The PDK used here is ASAP7 with modified .lib files: the timing, capacitance and power values were changed, while the .lef, .gds and wire RC files are unchanged. All results below are for the modified .lib, and differ from what the original PDK gives.

[config.mk]
export PLATFORM = asap7
export DESIGN_NAME = ldpc_iter_ctrl
export DESIGN_NICKNAME = d
export VERILOG_FILES = /design/src/rtl/ldpc_ctrl_pkg.sv /design/src/rtl/ldpc_phase_timer.sv /design/src/rtl/ldpc_iter_ctrl.sv
export SDC_FILE = /design/constraint.sdc
export NUM_CORES = 1
export LEC_CHECK = 0
export BUFFER_PORTS_ARGS = -buffer_cell BUFx3_ASAP7_75t_R
export CORE_ASPECT_RATIO = 1.25
export CORE_MARGIN = 1.2
export CORE_UTILIZATION = 53
export CORNER = TC
export DETAILED_ROUTE_END_ITERATION = 10
export PLACE_DENSITY = 0.89
export SYNTH_ARGS = -nofsm -noshare
export SYNTH_HDL_FRONTEND = slang
export SYNTH_SLANG_ARGS = --single-unit
export TC_NLDM_LIB_FILES = /design/modified/asap7sc7p5t_AO_RVT_TT_nldm_211120.lib /design/modified/asap7sc7p5t_INVBUF_RVT_TT_nldm_220122.lib /design/modified/asap7sc7p5t_OA_RVT_TT_nldm_211120.lib /design/modified/asap7sc7p5t_SIMPLE_RVT_TT_nldm_211120.lib /design/modified/asap7sc7p5t_SEQ_RVT_TT_nldm_220123.lib
[constraint.sdc]
# times in ps, capacitances in fF
create_clock -name i_clk -period 590 [get_ports i_clk]
set_clock_uncertainty 20 [all_clocks]
set_input_delay 88.5 -clock i_clk [delete_from_list [all_inputs] [get_ports i_clk]]
set_output_delay 88.5 -clock i_clk [all_outputs]
set_load 10 [all_outputs]
[src/rtl/ldpc_ctrl_pkg.sv]
// ldpc_ctrl_pkg: shared state encoding and default parameters for the LDPC iteration controller
package ldpc_ctrl_pkg;

    typedef enum logic [2:0] {
        S_IDLE,
        S_LOAD,
        S_VN,
        S_CN,
        S_CHECK,
        S_DONE
    } ldpc_ctrl_state_t;

    localparam int DEF_MAX_ITER_W = 5;
    localparam int DEF_VN_LAT     = 1;
    localparam int DEF_CN_LAT     = 2;

    // Phase counter width: must hold the longer phase length minus one.
    function automatic int phase_w(input int a, input int b);
        return $clog2((a > b ? a : b) + 1);
    endfunction

endpackage

[src/rtl/ldpc_phase_timer.sv]
// ldpc_phase_timer: loadable down-counter that stops at zero and flags terminal count
module ldpc_phase_timer #(
    parameter int W = 2
) (
    input  logic         i_clk,
    input  logic         i_rst_n,
    input  logic         i_load,
    input  logic [W-1:0] i_val,
    output logic         o_tc
);

    logic [W-1:0] cnt;

    always_ff @(posedge i_clk) begin
        if (!i_rst_n)
            cnt <= '0;
        else if (i_load)
            cnt <= i_val;
        else if (cnt != '0)
            cnt <= cnt - 1'b1;
    end

    assign o_tc = cnt == '0;

endmodule

[src/rtl/ldpc_iter_ctrl.sv]
// ldpc_iter_ctrl: LDPC decoder iteration sequencer (load, VN/CN phases, syndrome check, handoff)
module ldpc_iter_ctrl
    import ldpc_ctrl_pkg::*;
#(
    parameter int MAX_ITER_W = DEF_MAX_ITER_W,
    parameter int VN_LAT     = DEF_VN_LAT,
    parameter int CN_LAT     = DEF_CN_LAT
) (
    input  logic                  i_clk,
    input  logic                  i_rst_n,
    input  logic                  i_start,
    input  logic [MAX_ITER_W-1:0] i_max_iter,
    input  logic                  i_syn_ok,
    input  logic                  i_out_ready,
    output logic                  o_busy,
    output logic                  o_llr_load,
    output logic                  o_c2v_clr,
    output logic                  o_vn_en,
    output logic                  o_cn_en,
    output logic                  o_valid,
    output logic                  o_success,
    output logic [MAX_ITER_W-1:0] o_iter
);

    localparam int PW = phase_w(VN_LAT, CN_LAT);

    ldpc_ctrl_state_t      state, nxt;
    logic [MAX_ITER_W-1:0] lim;
    logic                  tc, last, load;
    logic [PW-1:0]         load_val;

    // Widened compare so the all-ones iteration count cannot wrap past the limit.
    assign last = ({1'b0, o_iter} + (MAX_ITER_W+1)'(1)) >= {1'b0, lim};

    always_comb begin
        nxt = S_IDLE;
        case (state)
            S_IDLE:  nxt = i_start ? S_LOAD : S_IDLE;
            S_LOAD:  nxt = S_VN;
            S_VN:    nxt = tc ? S_CN : S_VN;
            S_CN:    nxt = tc ? S_CHECK : S_CN;
            S_CHECK: nxt = (i_syn_ok || last) ? S_DONE : S_VN;
            S_DONE:  nxt = i_out_ready ? S_IDLE : S_DONE;
            default: nxt = S_IDLE;
        endcase
    end

    assign load     = (state == S_LOAD) || (state == S_VN && tc) || (state == S_CHECK && nxt == S_VN);
    assign load_val = state == S_VN ? PW'(CN_LAT - 1) : PW'(VN_LAT - 1);

    ldpc_phase_timer #(.W(PW)) u_timer (
        .i_clk   (i_clk),
        .i_rst_n (i_rst_n),
        .i_load  (load),
        .i_val   (load_val),
        .o_tc    (tc)
    );

    // Outputs are registered from the next state so they line up with the state register.
    always_ff @(posedge i_clk) begin
        if (!i_rst_n) begin
            state      <= S_IDLE;
            lim        <= '0;
            o_busy     <= 1'b0;
            o_llr_load <= 1'b0;
            o_c2v_clr  <= 1'b0;
            o_vn_en    <= 1'b0;
            o_cn_en    <= 1'b0;
            o_valid    <= 1'b0;
            o_success  <= 1'b0;
            o_iter     <= '0;
        end else begin
            state      <= nxt;
            o_busy     <= nxt != S_IDLE;
            o_llr_load <= nxt == S_LOAD;
            o_c2v_clr  <= nxt == S_LOAD || (nxt == S_VN && (state == S_LOAD || o_c2v_clr));
            o_vn_en    <= nxt == S_VN;
            o_cn_en    <= nxt == S_CN;
            o_valid    <= nxt == S_DONE;
            o_success  <= nxt == S_DONE && (state == S_DONE ? o_success : i_syn_ok);
            if (state == S_IDLE && i_start)
                lim <= i_max_iter == '0 ? MAX_ITER_W'(1) : i_max_iter;
            if (state == S_LOAD)
                o_iter <= '0;
            else if (state == S_CHECK && !(&o_iter))
                o_iter <= o_iter + 1'b1;
        end
    end

endmodule

[asap7_excerpts/config.mk]
# Some lines of asap7/config.mk
# A value set with ?= is a default, which the design's own settings replace.
export DONT_USE_CELLS          = *x1p*_ASAP7* *xp*_ASAP7*
export DONT_USE_CELLS          += SDF* ICG*
export IO_PLACER_H             ?= M4
export IO_PLACER_V             ?= M5
export PLACE_DENSITY ?= 0.60
export MIN_ROUTING_LAYER       ?= M2
export MIN_CLK_ROUTING_LAYER   ?= M4
export MAX_ROUTING_LAYER       ?= M7
[asap7_excerpts/tech.lef]
# Some lines of asap7/lef/asap7_tech_1x_201209.lef
LAYER M2
  TYPE ROUTING ;
  DIRECTION HORIZONTAL ;
  WIDTH 0.018 ;
  PITCH 0.045 0.036 ;
END M2
LAYER M3
  TYPE ROUTING ;
  DIRECTION VERTICAL ;
  PITCH 0.036 ;
  WIDTH 0.018 ;
END M3
LAYER M4
  TYPE ROUTING ;
  DIRECTION HORIZONTAL ;
  PITCH 0.048 ;
  WIDTH 0.024 ;
END M4
LAYER M5
  TYPE ROUTING ;
  DIRECTION VERTICAL ;
  PITCH 0.048 ;
  WIDTH 0.024 ;
END M5
LAYER M6
  TYPE ROUTING ;
  DIRECTION HORIZONTAL ;
  PITCH 0.064 ;
  WIDTH 0.032 ;
END M6
LAYER M7
  TYPE ROUTING ;
  DIRECTION VERTICAL ;
  PITCH 0.064 ;
  WIDTH 0.032 ;
  TYPE ROUTING ;
  DIRECTION VERTICAL ;
END M7
# Some lines of asap7/lef/asap7sc7p5t_28_R_1x_220121a.lef
SITE asap7sc7p5t
  CLASS CORE ;
  SIZE 0.054 BY 0.270 ;
END asap7sc7p5t
[asap7_excerpts/setRC.tcl]
# Some lines of asap7/setRC.tcl
# kohm/um and fF/um, for estimates until the routed wires are extracted.
set_layer_rc -layer M2 -resistance 4.62311E-02 -capacitance 1.84542E-01
set_layer_rc -layer M3 -resistance 3.63251E-02 -capacitance 1.53955E-01
set_layer_rc -layer M4 -resistance 2.03083E-02 -capacitance 1.89434E-01
set_layer_rc -layer M5 -resistance 1.93005E-02 -capacitance 1.71593E-01
set_layer_rc -layer M6 -resistance 1.18619E-02 -capacitance 1.76146E-01
set_layer_rc -layer M7 -resistance 1.25311E-02 -capacitance 1.47030E-01
set_wire_rc -signal -resistance 3.23151E-02 -capacitance 1.73323E-01
set_wire_rc -clock -resistance 5.13971E-02 -capacitance 1.44549E-01
[asap7_excerpts/modified/cells.lib]
/* modified .lib (not the original values) */
/* An excerpt, not the whole library; the values are the modified ones that the flow read. Cells:
   for some kinds of gate, the type with the most total area after synthesis of the first run. Some
   cells of the worst setup path after layout of the first run are included. Some of that path's
   arcs have their delay table, with only the index points near the path's slews and loads. Of an
   arc's conditions, only those that set its delay on the path are kept. The other tables are
   samples, cut to their first index points. All files have the units and conditions of the first.
   Other cells, attributes and tables are omitted. */
/* /design/modified/asap7sc7p5t_AO_RVT_TT_nldm_211120.lib (modified) */
library (asap7sc7p5t_AO_RVT_TT_nldm_211120) {
  delay_model : table_lookup;
  capacitive_load_unit (1,ff);
  leakage_power_unit : "1pW";
  time_unit : "1ps";
  voltage_unit : "1V";
  nom_voltage : 0.7;
  lu_table_template (delay_template_7x7_x1) {
    variable_1 : input_net_transition;
    variable_2 : total_output_net_capacitance;
  }
  cell (AO21x1_ASAP7_75t_R) {
    area : 0.08748;
    leakage_power () {
      value : 70.3731;
    }
    pin (Y) {
      direction : output;
      function : "(A1 * A2) + (B)";
    }
    pin (A1) {
      direction : input;
      capacitance : 0.411459;
      rise_capacitance : 0.411459;
      fall_capacitance : 0.405134;
    }
    pin (A2) {
      direction : input;
      capacitance : 0.421815;
      rise_capacitance : 0.421815;
      fall_capacitance : 0.421511;
    }
    pin (B) {
      direction : input;
      capacitance : 0.422345;
      rise_capacitance : 0.417737;
      fall_capacitance : 0.422345;
    }
  }
  cell (AO221x1_ASAP7_75t_R) {
    area : 0.1458;
    pin (Y) {
      direction : output;
      function : "(A1 * A2) + (B1 * B2) + (C)";
      timing () {
        related_pin : "B1";
        timing_sense : positive_unate;
        timing_type : combinational;
        when : "(A1 * !A2 * B2 * !C)";
        cell_fall (delay_template_7x7_x1) {
          index_1 ("10, 20");
          index_2 ("0.72, 1.44, 2.88, 5.76");
          values ( \
            "36.5806, 41.2365, 48.9437, 62.2794", \
            "40.0444, 44.6952, 52.4017, 65.7882" \
          );
        }
      }
    }
    pin (A1) {
      direction : input;
      capacitance : 0.349213;
      rise_capacitance : 0.344042;
      fall_capacitance : 0.349213;
    }
    pin (A2) {
      direction : input;
      capacitance : 0.323828;
      rise_capacitance : 0.32219;
      fall_capacitance : 0.323828;
    }
    pin (B1) {
      direction : input;
      capacitance : 0.383199;
      rise_capacitance : 0.383057;
      fall_capacitance : 0.383199;
    }
    pin (B2) {
      direction : input;
      capacitance : 0.358866;
      rise_capacitance : 0.358866;
      fall_capacitance : 0.35476;
    }
    pin (C) {
      direction : input;
      capacitance : 0.356427;
      rise_capacitance : 0.351686;
      fall_capacitance : 0.356427;
    }
  }
}
/* /design/modified/asap7sc7p5t_INVBUF_RVT_TT_nldm_220122.lib (modified) */
library (asap7sc7p5t_INVBUF_RVT_TT_nldm_211120) {
  lu_table_template (delay_template_7x7_x1) {
    variable_1 : input_net_transition;
    variable_2 : total_output_net_capacitance;
  }
  power_lut_template (power_template_7x7_x1) {
    variable_1 : input_transition_time;
    variable_2 : total_output_net_capacitance;
  }
  cell (BUFx2_ASAP7_75t_R) {
    area : 0.0729;
    leakage_power () {
      value : 151.433;
    }
    pin (Y) {
      direction : output;
      function : "A";
      timing () {
        related_pin : "A";
        timing_sense : positive_unate;
        timing_type : combinational;
        cell_rise (delay_template_7x7_x1) {
          index_1 ("5, 10, 20");
          index_2 ("1.44, 2.88, 5.76");
          values ( \
            "15.4252, 18.4452, 23.8874", \
            "17.0444, 20.001, 25.5428", \
            "19.9869, 22.9635, 28.3816" \
          );
        }
      }
    }
    pin (A) {
      direction : input;
      capacitance : 0.352624;
      rise_capacitance : 0.352624;
      fall_capacitance : 0.352592;
    }
  }
  cell (INVx1_ASAP7_75t_R) {
    area : 0.04374;
    leakage_power () {
      value : 32.23;
    }
    pin (Y) {
      direction : output;
      function : "!A";
      timing () {
        related_pin : "A";
        timing_sense : negative_unate;
        timing_type : combinational;
        cell_rise (delay_template_7x7_x1) {
          index_1 ("5, 10");
          index_2 ("0.72, 1.44");
          values ( \
            "9.80815, 13.9746", \
            "12.3531, 16.4946" \
          );
        }
      }
      internal_power () {
        related_pin : "A";
        rise_power (power_template_7x7_x1) {
          index_1 ("5, 10, 20");
          index_2 ("0.72, 1.44");
          values ( \
            "0.0936135, 0.0960629", \
            "0.0895025, 0.0918133", \
            "0.0880611, 0.0895217" \
          );
        }
      }
    }
    pin (A) {
      direction : input;
      capacitance : 0.613729;
      rise_capacitance : 0.613729;
      fall_capacitance : 0.613451;
    }
  }
}
/* /design/modified/asap7sc7p5t_OA_RVT_TT_nldm_211120.lib (modified) */
library (asap7sc7p5t_OA_RVT_TT_nldm_211120) {
  lu_table_template (delay_template_7x7_x1) {
    variable_1 : input_net_transition;
    variable_2 : total_output_net_capacitance;
  }
  power_lut_template (power_template_7x7_x1) {
    variable_1 : input_transition_time;
    variable_2 : total_output_net_capacitance;
  }
  cell (OA211x2_ASAP7_75t_R) {
    area : 0.11664;
    leakage_power () {
      value : 96.6521;
    }
    pin (Y) {
      direction : output;
      function : "(A1 * B * C) + (A2 * B * C)";
      timing () {
        related_pin : "A1";
        timing_sense : positive_unate;
        timing_type : combinational;
        cell_rise (delay_template_7x7_x1) {
          index_1 ("5, 10, 20");
          index_2 ("1.44, 2.88, 5.76");
          values ( \
            "22.6628, 26.2695, 32.2912", \
            "23.8766, 27.4878, 33.5024", \
            "26.5429, 30.1411, 36.1379" \
          );
        }
      }
      internal_power () {
        related_pin : "C";
        when : "(!A1 * A2 * B)";
        rise_power (power_template_7x7_x1) {
          index_1 ("5, 10");
          index_2 ("1.44, 2.88");
          values ( \
            "0.096699, 0.0998753", \
            "0.0956862, 0.098934" \
          );
        }
      }
    }
    pin (A1) {
      direction : input;
      capacitance : 0.366069;
      rise_capacitance : 0.362342;
      fall_capacitance : 0.366069;
    }
    pin (A2) {
      direction : input;
      capacitance : 0.387681;
      rise_capacitance : 0.387488;
      fall_capacitance : 0.387681;
    }
    pin (B) {
      direction : input;
      capacitance : 0.295359;
      rise_capacitance : 0.295359;
      fall_capacitance : 0.290662;
    }
    pin (C) {
      direction : input;
      capacitance : 0.303341;
      rise_capacitance : 0.303341;
      fall_capacitance : 0.296892;
    }
  }
}
/* /design/modified/asap7sc7p5t_SIMPLE_RVT_TT_nldm_211120.lib (modified) */
library (asap7sc7p5t_SIMPLE_RVT_TT_nldm_211120) {
  lu_table_template (delay_template_7x7_x1) {
    variable_1 : input_net_transition;
    variable_2 : total_output_net_capacitance;
  }
  cell (AND2x2_ASAP7_75t_R) {
    area : 0.08748;
    leakage_power () {
      value : 106.348;
    }
    pin (Y) {
      direction : output;
      function : "(A * B)";
    }
    pin (A) {
      direction : input;
      capacitance : 0.463993;
      rise_capacitance : 0.463993;
      fall_capacitance : 0.451299;
    }
    pin (B) {
      direction : input;
      capacitance : 0.505269;
      rise_capacitance : 0.504984;
      fall_capacitance : 0.505269;
    }
  }
  cell (AND3x1_ASAP7_75t_R) {
    area : 0.08748;
    pin (Y) {
      direction : output;
      function : "(A * B * C)";
      timing () {
        related_pin : "C";
        timing_sense : positive_unate;
        timing_type : combinational;
        cell_rise (delay_template_7x7_x1) {
          index_1 ("20, 40");
          index_2 ("1.44, 2.88");
          values ( \
            "39.8895, 48.5265", \
            "43.9008, 52.6675" \
          );
        }
      }
    }
    pin (A) {
      direction : input;
      capacitance : 0.566165;
      rise_capacitance : 0.565538;
      fall_capacitance : 0.566165;
    }
    pin (B) {
      direction : input;
      capacitance : 0.530894;
      rise_capacitance : 0.530894;
      fall_capacitance : 0.519457;
    }
    pin (C) {
      direction : input;
      capacitance : 0.530198;
      rise_capacitance : 0.530198;
      fall_capacitance : 0.517706;
    }
  }
  cell (MAJx2_ASAP7_75t_R) {
    area : 0.13122;
    leakage_power () {
      value : 180.91;
    }
    pin (Y) {
      direction : output;
      function : "(A * B) + (A * C) + (B * C)";
      timing () {
        related_pin : "A";
        timing_sense : positive_unate;
        timing_type : combinational;
        cell_rise (delay_template_7x7_x1) {
          index_1 ("5, 10, 20");
          index_2 ("1.44, 2.88");
          values ( \
            "27.6943, 32.6085", \
            "29.5794, 34.4839", \
            "33.7133, 38.5986" \
          );
        }
      }
    }
    pin (A) {
      direction : input;
      capacitance : 0.45419;
      rise_capacitance : 0.453913;
      fall_capacitance : 0.45419;
    }
    pin (B) {
      direction : input;
      capacitance : 0.85706;
      rise_capacitance : 0.850265;
      fall_capacitance : 0.85706;
    }
    pin (C) {
      direction : input;
      capacitance : 0.728848;
      rise_capacitance : 0.728848;
      fall_capacitance : 0.728215;
    }
  }
  cell (NAND2x1_ASAP7_75t_R) {
    area : 0.08748;
    leakage_power () {
      value : 72.076;
    }
    pin (Y) {
      direction : output;
      function : "(!A) + (!B)";
      timing () {
        related_pin : "A";
        timing_sense : negative_unate;
        timing_type : combinational;
        cell_rise (delay_template_7x7_x1) {
          index_1 ("5, 10");
          index_2 ("0.72, 1.44, 2.88");
          values ( \
            "13.2827, 17.0769, 24.4772", \
            "15.4784, 19.3971, 26.7727" \
          );
        }
      }
    }
    pin (A) {
      direction : input;
      capacitance : 0.752539;
      rise_capacitance : 0.752539;
      fall_capacitance : 0.725018;
    }
    pin (B) {
      direction : input;
      capacitance : 0.752652;
      rise_capacitance : 0.751521;
      fall_capacitance : 0.752652;
    }
  }
  cell (NOR2x1_ASAP7_75t_R) {
    area : 0.08748;
    leakage_power () {
      value : 57.444;
    }
    pin (Y) {
      direction : output;
      function : "(!A * !B)";
      timing () {
        related_pin : "A";
        timing_sense : negative_unate;
        timing_type : combinational;
        cell_rise (delay_template_7x7_x1) {
          index_1 ("5, 10, 20");
          index_2 ("0.72, 1.44, 2.88");
          values ( \
            "14.3391, 18.6737, 27.2131", \
            "16.6621, 21.031, 29.6147", \
            "20.3504, 25.2119, 33.8417" \
          );
        }
      }
    }
    pin (A) {
      direction : input;
      capacitance : 0.881197;
      rise_capacitance : 0.848094;
      fall_capacitance : 0.881197;
    }
    pin (B) {
      direction : input;
      capacitance : 0.895118;
      rise_capacitance : 0.895118;
      fall_capacitance : 0.892945;
    }
  }
  cell (OR2x6_ASAP7_75t_R) {
    area : 0.17496;
    pin (Y) {
      direction : output;
      function : "(A) + (B)";
      timing () {
        related_pin : "B";
        timing_sense : positive_unate;
        timing_type : combinational;
        cell_fall (delay_template_7x7_x1) {
          index_1 ("20, 40, 80");
          index_2 ("2.88, 5.76");
          values ( \
            "28.248, 30.9484", \
            "32.9275, 35.6396", \
            "40.0508, 42.9155" \
          );
        }
      }
    }
    pin (A) {
      direction : input;
      capacitance : 0.955754;
      rise_capacitance : 0.955754;
      fall_capacitance : 0.955172;
    }
    pin (B) {
      direction : input;
      capacitance : 0.942745;
      rise_capacitance : 0.921943;
      fall_capacitance : 0.942745;
    }
  }
  cell (OR3x1_ASAP7_75t_R) {
    area : 0.08748;
    leakage_power () {
      value : 60.2598;
    }
    pin (Y) {
      direction : output;
      function : "(A) + (B) + (C)";
    }
    pin (A) {
      direction : input;
      capacitance : 0.556018;
      rise_capacitance : 0.556018;
      fall_capacitance : 0.554047;
    }
    pin (B) {
      direction : input;
      capacitance : 0.519878;
      rise_capacitance : 0.509238;
      fall_capacitance : 0.519878;
    }
    pin (C) {
      direction : input;
      capacitance : 0.520147;
      rise_capacitance : 0.508515;
      fall_capacitance : 0.520147;
    }
  }
  cell (XNOR2x1_ASAP7_75t_R) {
    area : 0.17496;
    pin (Y) {
      direction : output;
      function : "(A * B) + (!A * !B)";
      timing () {
        related_pin : "B";
        timing_sense : positive_unate;
        timing_type : combinational;
        when : "A";
        cell_fall (delay_template_7x7_x1) {
          index_1 ("10, 20");
          index_2 ("0.72, 1.44, 2.88");
          values ( \
            "18.7926, 21.1649, 25.5345", \
            "22.2421, 24.6182, 28.9761" \
          );
        }
      }
    }
    pin (A) {
      direction : input;
      capacitance : 1.23084;
      rise_capacitance : 1.20395;
      fall_capacitance : 1.23084;
    }
    pin (B) {
      direction : input;
      capacitance : 1.22824;
      rise_capacitance : 1.21941;
      fall_capacitance : 1.22824;
    }
  }
  cell (XNOR2x2_ASAP7_75t_R) {
    area : 0.16038;
    leakage_power () {
      value : 248.364;
    }
    pin (Y) {
      direction : output;
      function : "(A * B) + (!A * !B)";
    }
    pin (A) {
      direction : input;
      capacitance : 0.787851;
      rise_capacitance : 0.784398;
      fall_capacitance : 0.787851;
    }
    pin (B) {
      direction : input;
      capacitance : 0.761682;
      rise_capacitance : 0.761682;
      fall_capacitance : 0.676974;
    }
  }
}
/* /design/modified/asap7sc7p5t_SEQ_RVT_TT_nldm_220123.lib (modified) */
library (asap7sc7p5t_SEQ_RVT_TT_nldm_220123) {
  lu_table_template (delay_template_7x7) {
    variable_1 : input_net_transition;
    variable_2 : total_output_net_capacitance;
  }
  power_lut_template (passive_power_template_7x1) {
    variable_1 : input_transition_time;
  }
  cell (DFFHQNx1_ASAP7_75t_R) {
    area : 0.2916;
    leakage_power () {
      value : 142.437;
    }
    pin (QN) {
      direction : output;
      function : "IQN";
      timing () {
        related_pin : "CLK";
        timing_sense : non_unate;
        timing_type : rising_edge;
        cell_fall (delay_template_7x7) {
          index_1 ("10, 20, 40");
          index_2 ("5.76, 11.52, 23.04");
          values ( \
            "87.7318, 112.484, 158.287", \
            "91.6609, 116.421, 162.217", \
            "98.4168, 123.196, 168.979" \
          );
        }
      }
    }
    pin (CLK) {
      direction : input;
      capacitance : 0.474736;
      rise_capacitance : 0.474467;
      fall_capacitance : 0.474736;
      internal_power () {
        when : "(!D * !QN)";
        fall_power (passive_power_template_7x1) {
          index_1 ("5, 10");
          values ( \
            "0.52793, 0.524773" \
          );
        }
      }
    }
    pin (D) {
      direction : input;
      capacitance : 0.558822;
      rise_capacitance : 0.558822;
      fall_capacitance : 0.555706;
    }
    ff (IQN,IQNN) {
      clocked_on : "CLK";
      next_state : "!D";
    }
  }
}
(results with the modified .lib)
**The excerpt's cells in the synthesized netlist of the first run**

Instances and area:

| library cell | number | area of all instances (µm²) |
|---|---|---|
| DFFHQNx1 | 22 | 6.415 |
| OA211x2 | 9 | 1.050 |
| INVx1 | 23 | 1.006 |
| AND2x2 | 10 | 0.875 |
| BUFx2 | 12 | 0.875 |
| NAND2x1 | 8 | 0.700 |
| AND3x1 | 7 | 0.612 |
| AO21x1 | 5 | 0.437 |
| OR3x1 | 5 | 0.437 |
| XNOR2x2 | 2 | 0.321 |
| AO221x1 | 2 | 0.292 |
| NOR2x1 | 3 | 0.262 |
| OR2x6 | 1 | 0.175 |
| XNOR2x1 | 1 | 0.175 |
| MAJx2 | 1 | 0.131 |
| other types (16) | 36 | 3.922 |
| total | 147 | 17.686 |

**Worst setup path after layout of the first run, arc by arc**

Extracted parasitics: loads include the wires, and delays are computed at the effective capacitance, not at the whole load.

- Kind: reg2reg
- Launch clock arrival: 41.3 ps

Arc by arc:

| library cell | timing arc | edges | wire delay to the input (ps) | slew at the input (ps) | fanout | output load (fF) | arc delay (ps) |
|---|---|---|---|---|---|---|---|
| DFFHQNx1 | CLK -> QN | rise -> fall | 0.0 | 33.8 | 8 | 5.82 | 96.5 |
| OR3x2 | A -> Y | fall -> fall | 0.3 | 65.7 | 5 | 4.15 | 53.1 |
| OR2x6 | B -> Y | fall -> fall | 0.5 | 24.5 | 5 | 4.98 | 31.1 |
| XNOR2x1 | B -> Y | fall -> fall | 0.6 | 14.9 | 1 | 0.49 | 19.7 |
| AO221x1 | B1 -> Y | fall -> fall | 0.0 | 14.0 | 3 | 2.34 | 47.3 |
| AOI22x1 | B1 -> Y | fall -> rise | 0.3 | 30.7 | 1 | 0.67 | 24.2 |
| AND3x1 | C -> Y | rise -> rise | 0.1 | 38.9 | 5 | 2.79 | 51.8 |
| AO21x1 | B -> Y | rise -> rise | 0.3 | 41.7 | 1 | 0.60 | 29.0 |

- Arrival time: 396.1 ps
- Required time: 599.4 ps
- Path slack: 203.4 ps

(results with the modified .lib)
==> qor.txt, run 1 <==
Via count: 1183
Hold slack: 42.66 ps
Hold Crit Class: in2reg
Critical Path AT: 396 ps
Rel. slew slack: 0.7329
Simple-gate share of the synthesized area: 0.2547
GPL Wtd Cong: 0.4798
Die Ht: 8.858 µm
I/O pin count: 22
Num Clock Sinks: 22
DIE AREA: 67.02 µm²
Slew @ Worst Pin: 85.48 ps
Antenna diode count: 0
Register area share after synthesis: 0.3627
Fillcell total: 169
Synth-to-Final Area Change: 10.71%
Clock Tree Buf Depth: 2
Max rail drop VDD: 2058 µV
Final core utilization: 0.6212
Floorplan Core Area: 31.52 µm²
# resized after CTS: 0
Tcrit/Tclk final: 0.6553
H-Tree Depth: 1
Post-CTS Hold Fix Bufs: 0
Largest net degree at the start of global routing: 16
Leak: 13.27 nW
DR WL/cell: 1.410 µm
Setup violations, final: 0
Syn avg cell area: 0.1203 µm²
Top FF cell, synth: DFFHQNx1
Ys Warns: 1
Peak Freq: 2.587 GHz
GRT Resource Usage Total: 0.05455
Final wirelength: 282 µm
Cell Pwr Density: 4870 nW/µm²
Clk Tree Root Cell: BUFx2
Fin crit period: 386.6 ps
Fraction of synthesis flops using an asynchronous set or reset pin: 0
Row cnt: 23
Hold Fails Final Rpt: 0
CP Capture Type: flip-flop
First-pass GRT wire length: 474 µm
Yosys cell types: 31
Cell area after synthesis: 17.69 µm²
Yosys top cell by area: DFFHQNx1
DRC violations left: 0
Post-CTS setup buffers: 0
Share of layout cells above drive strength 1: 0.3961
Num CTS Buffers: 3
Starting Density: 0.5611
Synth Register Bits: 22
Clk pin slew, worst setup/hold paths: 36 ps
Mapped Nets: 157
Largest cells by area after synthesis: DFFHQNx1 36%, OA211x2 5.9%, INVx1 5.7%
Vias per cell: 5.915
Chip width: 7.566 µm
Yosys top cell area share: 0.3627
Crit Path Class: reg2reg
Antenna viol nets, final: 0
Post-synthesis adder-cell area fraction: 0.007420
CTS tree: done
Post-synthesis compound-gate area fraction: 0.1946
Status: finished clean
Syn Inst Count: 147
Worst Path Required: 599 ps
Vias in the first global route: 1195
RSZ-0062 raised after global routing: no
Startpoint Class: flip-flop
DRT iter0 DRCs: 31
Setup total negative slack: 0 ps
Drt pass-1 iters: 4
Layout net count: 165
Pwr Total: 0.09536 mW
Largest family of logic cells by synthesized area: simple AND/OR/NAND/NOR gates
Final Max Slew Viols: 0
Dpl hpwl: 234.7 µm
Clock Latency Late Sink: 42 ps
Grt ovf: 0
CP Max Fanout: 8
PortBufs: 21
Max Cap Viol: 0
Xor/xnor cell area share of the yosys netlist: 0.02803
[critical path: stages (launching register included)]
cell and delay (ps):
DFFHQNx1 96, OR3x2 53, OR2x6 31, XNOR2x1 20, AO221x1 47, AOI22x1 24
AND3x1 52, AO21x1 29
[cell usage after synthesis, types with 4 or more instances]
| library cell | n |
|---|---|
| INVx1 | 23 |
| DFFHQNx1 | 22 |
| BUFx2 | 12 |
| AND2x2 | 10 |
| OA211x2 | 9 |
| NAND2x1 | 8 |
| AND3x1 | 7 |
| AO21x1 | 5 |
| OA21x2 | 5 |
| OR3x1 | 5 |
| OR2x2 | 4 |
| OR4x1 | 4 |
[state kept, by name, summed over array words and instances (netlist names)]
signal and count:
lim 5, o_busy 1, o_c2v_clr 1, o_cn_en 1, o_iter 5, o_llr_load 1
o_success 1, o_valid 1, o_vn_en 1, state 3, u_timer.cnt 2
[metrics by stage]
step,cell area [µm²],instances,setup WS [ps]
floorplan,17.69,147,209.0
global placement,19.29,196,211.6
detailed placement,19.29,196,203.7
CTS,19.58,200,205.0
global route,19.58,200,191.0
finish,19.58,200,203.4
[layout make-up]
| type | instances | area [µm²] | area share |
|---|---|---|---|
| multi-input cells | 82 | 8.573 | 0.4378 |
| flip-flops and latches | 22 | 6.415 | 0.3276 |
| inverters | 25 | 1.123 | 0.05733 |
| repair buffers | 21 | 1.837 | 0.09382 |
| clock buffers | 3 | 0.2187 | 0.01117 |
| clock inverters | 1 | 0.07290 | 0.003723 |
| well taps | 46 | 1.341 | 0.06850 |
[report_power, final]
group | internal [mW] | switching, mW
logic | 0.0109 | 0.0174
registers | 0.0467 | 0.00317
clock network | 0.00366 | 0.0136
total | 0.0612 | 0.0342
[metal layers]
metal / vias up / global-route usage / wire, µm / part of all wire
M3: 74 / 0.1220 / 148 / 0.52
M2: 604 / 0.1034 / 95 / 0.34
M4: 15 / 0.01279 / 24 / 0.085
M1: 490 / - / - / -
M6: 0 / 0 / 0 / 0
M7: - / 0 / 0 / 0
M5: 0 / 0.02509 / 14 / 0.050
[placed cells by master, fill, tap and decap left out]
cell | synthesis | routed
INVx2 | 2 | 2
AO32x1 | 2 | 2
OA21x2 | 5 | 5
NAND2x1 | 8 | 8
INVx3 | 0 | 1
OR4x1 | 4 | 4
AO21x1 | 5 | 5
INVx1 | 23 | 23
AND3x1 | 7 | 7
BUFx3 | 3 | 21
OA211x2 | 9 | 9
OR3x1 | 5 | 5
AOI22x1 | 1 | 1
AND4x1 | 3 | 3
XNOR2x1 | 1 | 1
AOI211x1 | 1 | 1
DFFHQNx1 | 22 | 22
AOI21x1 | 3 | 3
XNOR2x2 | 2 | 2
OAI21x1 | 1 | 1
BUFx2 | 12 | 3
AND4x2 | 1 | 1
AO221x1 | 2 | 2
AND2x2 | 10 | 10
NOR3x1 | 1 | 1
MAJx2 | 1 | 1
OR2x6 | 1 | 1
OR2x2 | 4 | 4
AO22x1 | 1 | 1
NOR2x1 | 3 | 3
OR3x2 | 1 | 1
[path summary, 6_finish.rpt]
kind	startpoint	to	slack [ps]	depth (start not counted)
worst max register to register	o_iter[0]	state[0]	203	7
worst min-delay path	i_rst_n	state[1]	43	2
worst max-delay path	o_iter[0]	state[0]	203	7
worst min register to register	lim[4]	lim[4]	68	2
[logic make-up (layout without fill, tap and decap cells)]
group | after synthesis | after routing
fa+ha+maj | 1 | 1
xor+xnor | 3 | 3
compound gates | 30 | 30
buf+inv | 43 | 50
flops | 22 | 22
simple gates | 48 | 48
Note: power is estimated with default switching activity, not from simulation.
==> inputs of run 2 (changes only) <==
- clock period: 590 -> 370 ps (I/O delays scaled with it)
(results with the modified .lib)
==> qor.txt, run 2 (synthesis results as in run 1) <==
Status: finished clean
Num CTS Buffers: 3
Rel. slew slack: 0.7773
DP Worst Slack: -1.084 ps
Grt ovf: 0
DRC violations left: 0
DRT iter0 DRCs: 34
Floorplan Core Area: 31.52 µm²
R2R cell count: 8
Hold Crit Depth: 2
Sequential cell fraction of total power: 0.502
Cell Pwr Density: 7385 nW/µm²
Via count: 1231
Die Ht: 8.858 µm
H-Tree Depth: 1
Clk Tree Root Cell: BUFx2
First-pass GRT wire length: 513 µm
I/O pin count: 22
Share of layout cells above drive strength 1: 0.4356
CP Capture Type: flip-flop
Vias per cell: 5.890
GPL Wtd Cong: 0.4540
Peak Freq: 2.771 GHz
WHS Endpoint: lim[3]
Post-CTS Hold Fix Bufs: 0
Reg2reg end: state[2]
Smallest setup slack after layout: 9.120 ps
Clock Tree Buf Depth: 2
DIE AREA: 67.02 µm²
Final wirelength: 300 µm
Gate power share: 0.321
Most frequent cells in the layout: 23 x INVx1, 22 x DFFHQNx1, 21 x BUFx3, 10 x AND2x2
Largest net degree at the start of global routing: 16
Regs by FF count: lim: 5 flops, o_iter: 5 flops, state: 3 flops
HP Start: i_max_iter[3]
CTS tree: done
Starting Density: 0.5611
Startpoint Class: flip-flop
Dpl hpwl: 249 µm
Num Clock Sinks: 22
Clock share of power: 0.178
Pint: 0.09962 mW
DR WL/cell: 1.435 µm
Sw Share: 0.3583
Worst Path Required: 378 ps
GRT Resource Usage Total: 0.05782
Crit Path Class: reg2reg
Pwr Total: 0.1553 mW
Vias in the first global route: 1184
Row cnt: 23
Antenna viol nets, final: 0
Origin of the critical flop-to-flop path: lim[2]
PortBufs: 21
Max Cap Viol: 0
Clk pin slew, worst setup/hold paths: 36 ps
Clock Latency Late Sink: 42 ps
Layout net count: 174
Chip width: 7.566 µm
Sw Pwr: 0.05563 mW
CP Max Fanout: 5
Max rail drop VDD: 2906 µV
Slew @ Worst Pin: 71.26 ps
Hold Crit Class: in2reg
Fin crit period: 360.9 ps
Synth-to-Final Area Change: 18.88%
R2R setup slack: 9 ps
Tcrit/Tclk final: 0.9754
Critical Path AT: 369 ps
Final Max Slew Viols: 0
Hold Fails Final Rpt: 0
Commonest non-fill, non-tap cell in the layout: INVx1
Antenna diode count: 0
Leak: 17.15 nW
Setup violations, final: 0
Drt pass-1 iters: 3
-- run 2: timing repair --
| action | CTS | global route |
|---|---|---|
| endpoints found under the setup margin | 2 | 4 |
| setup buffers | 1 | 1 |
| gates resized for setup | 1 | 1 |
-- run 2: area by class of cell --
| cell class | instances | area (µm²) |
|---|---|---|
| Multi-Input combinational cell | 82 | 8.690 |
| Timing Repair Buffer | 30 | 3.149 |
| Clock inverter | 1 | 0.07290 |
| Clock buffer | 3 | 0.2187 |
| Fill cell | 175 | 10.50 |
| Sequential cell | 22 | 6.415 |
| Tap cell | 46 | 1.341 |
| Inverter | 25 | 1.137 |
-- run 2: power by group through the flow --
stage / combinational [mW] / clock, mW / sequential (mW)
final: 0.0498 / 0.0276 / 0.0779
after global routing: 0.0525 / 0.0295 / 0.0784
after CTS: 0.0489 / 0.0277 / 0.0781
after detailed placement: 0.0488 / 0 / 0.0811
after global placement: 0.0477 / 0 / 0.0808
after floorplan: 0.0425 / 0 / 0.0805
-- run 2: stage by stage --
| step | instance area (µm²) | hold slack [ps] | setup TNS [ps] | std cells | utilization |
|---|---|---|---|---|---|
| 6_report | 21.02 | 9.297 | 0 | 209 | 0.6670 |
| 5_1_grt | 21.02 | 7.579 | -0.3892 | 209 | 0.6670 |
| 3_5_place_dp | 20.32 | 63.73 | -1.280 | 203 | 0.6448 |
| 2_1_floorplan | 17.71 | 48.62 | -3.644 | 147 | - |
| 3_3_place_gp | 20.32 | 63.30 | 0 | 203 | 0.6448 |
| 4_1_cts | 20.78 | 10.02 | 0 | 208 | 0.6591 |
-- run 2: how the worst max path moves through the flow --
stage | start | to | slack, ps | cells past startpoint
finish | lim[2] | state[2] | 9 | 8
global route | lim[2] | state[2] | -0.4 | 8
CTS | lim[2] | state[2] | 3 | 7
detailed placement | o_iter[1] | state[2] | -1 | 7
global placement | o_iter[1] | state[0] | 7 | 7
floorplan | o_iter[2] | o_c2v_clr | -2 | 9
-- run 2: routing by layer --
layer  GRT usage  routed length (µm)  vias up
M7             0                   0        -
M6             0                   0        0
M1             -                   -      508
M3        0.1276                 156       66
M4       0.01583                  27       11
M2        0.1178                 107      646
M5       0.01694                   8        0
-- run 2: critical path: stages (launching register included) --
cell	delay (ps)
DFFHQNx1	73
BUFx6f	19
OA211x2	22
NOR3x1	20
AO221x1	44
AO221x1	52
AOI22x1	26
AND3x4	46
AO21x1	24
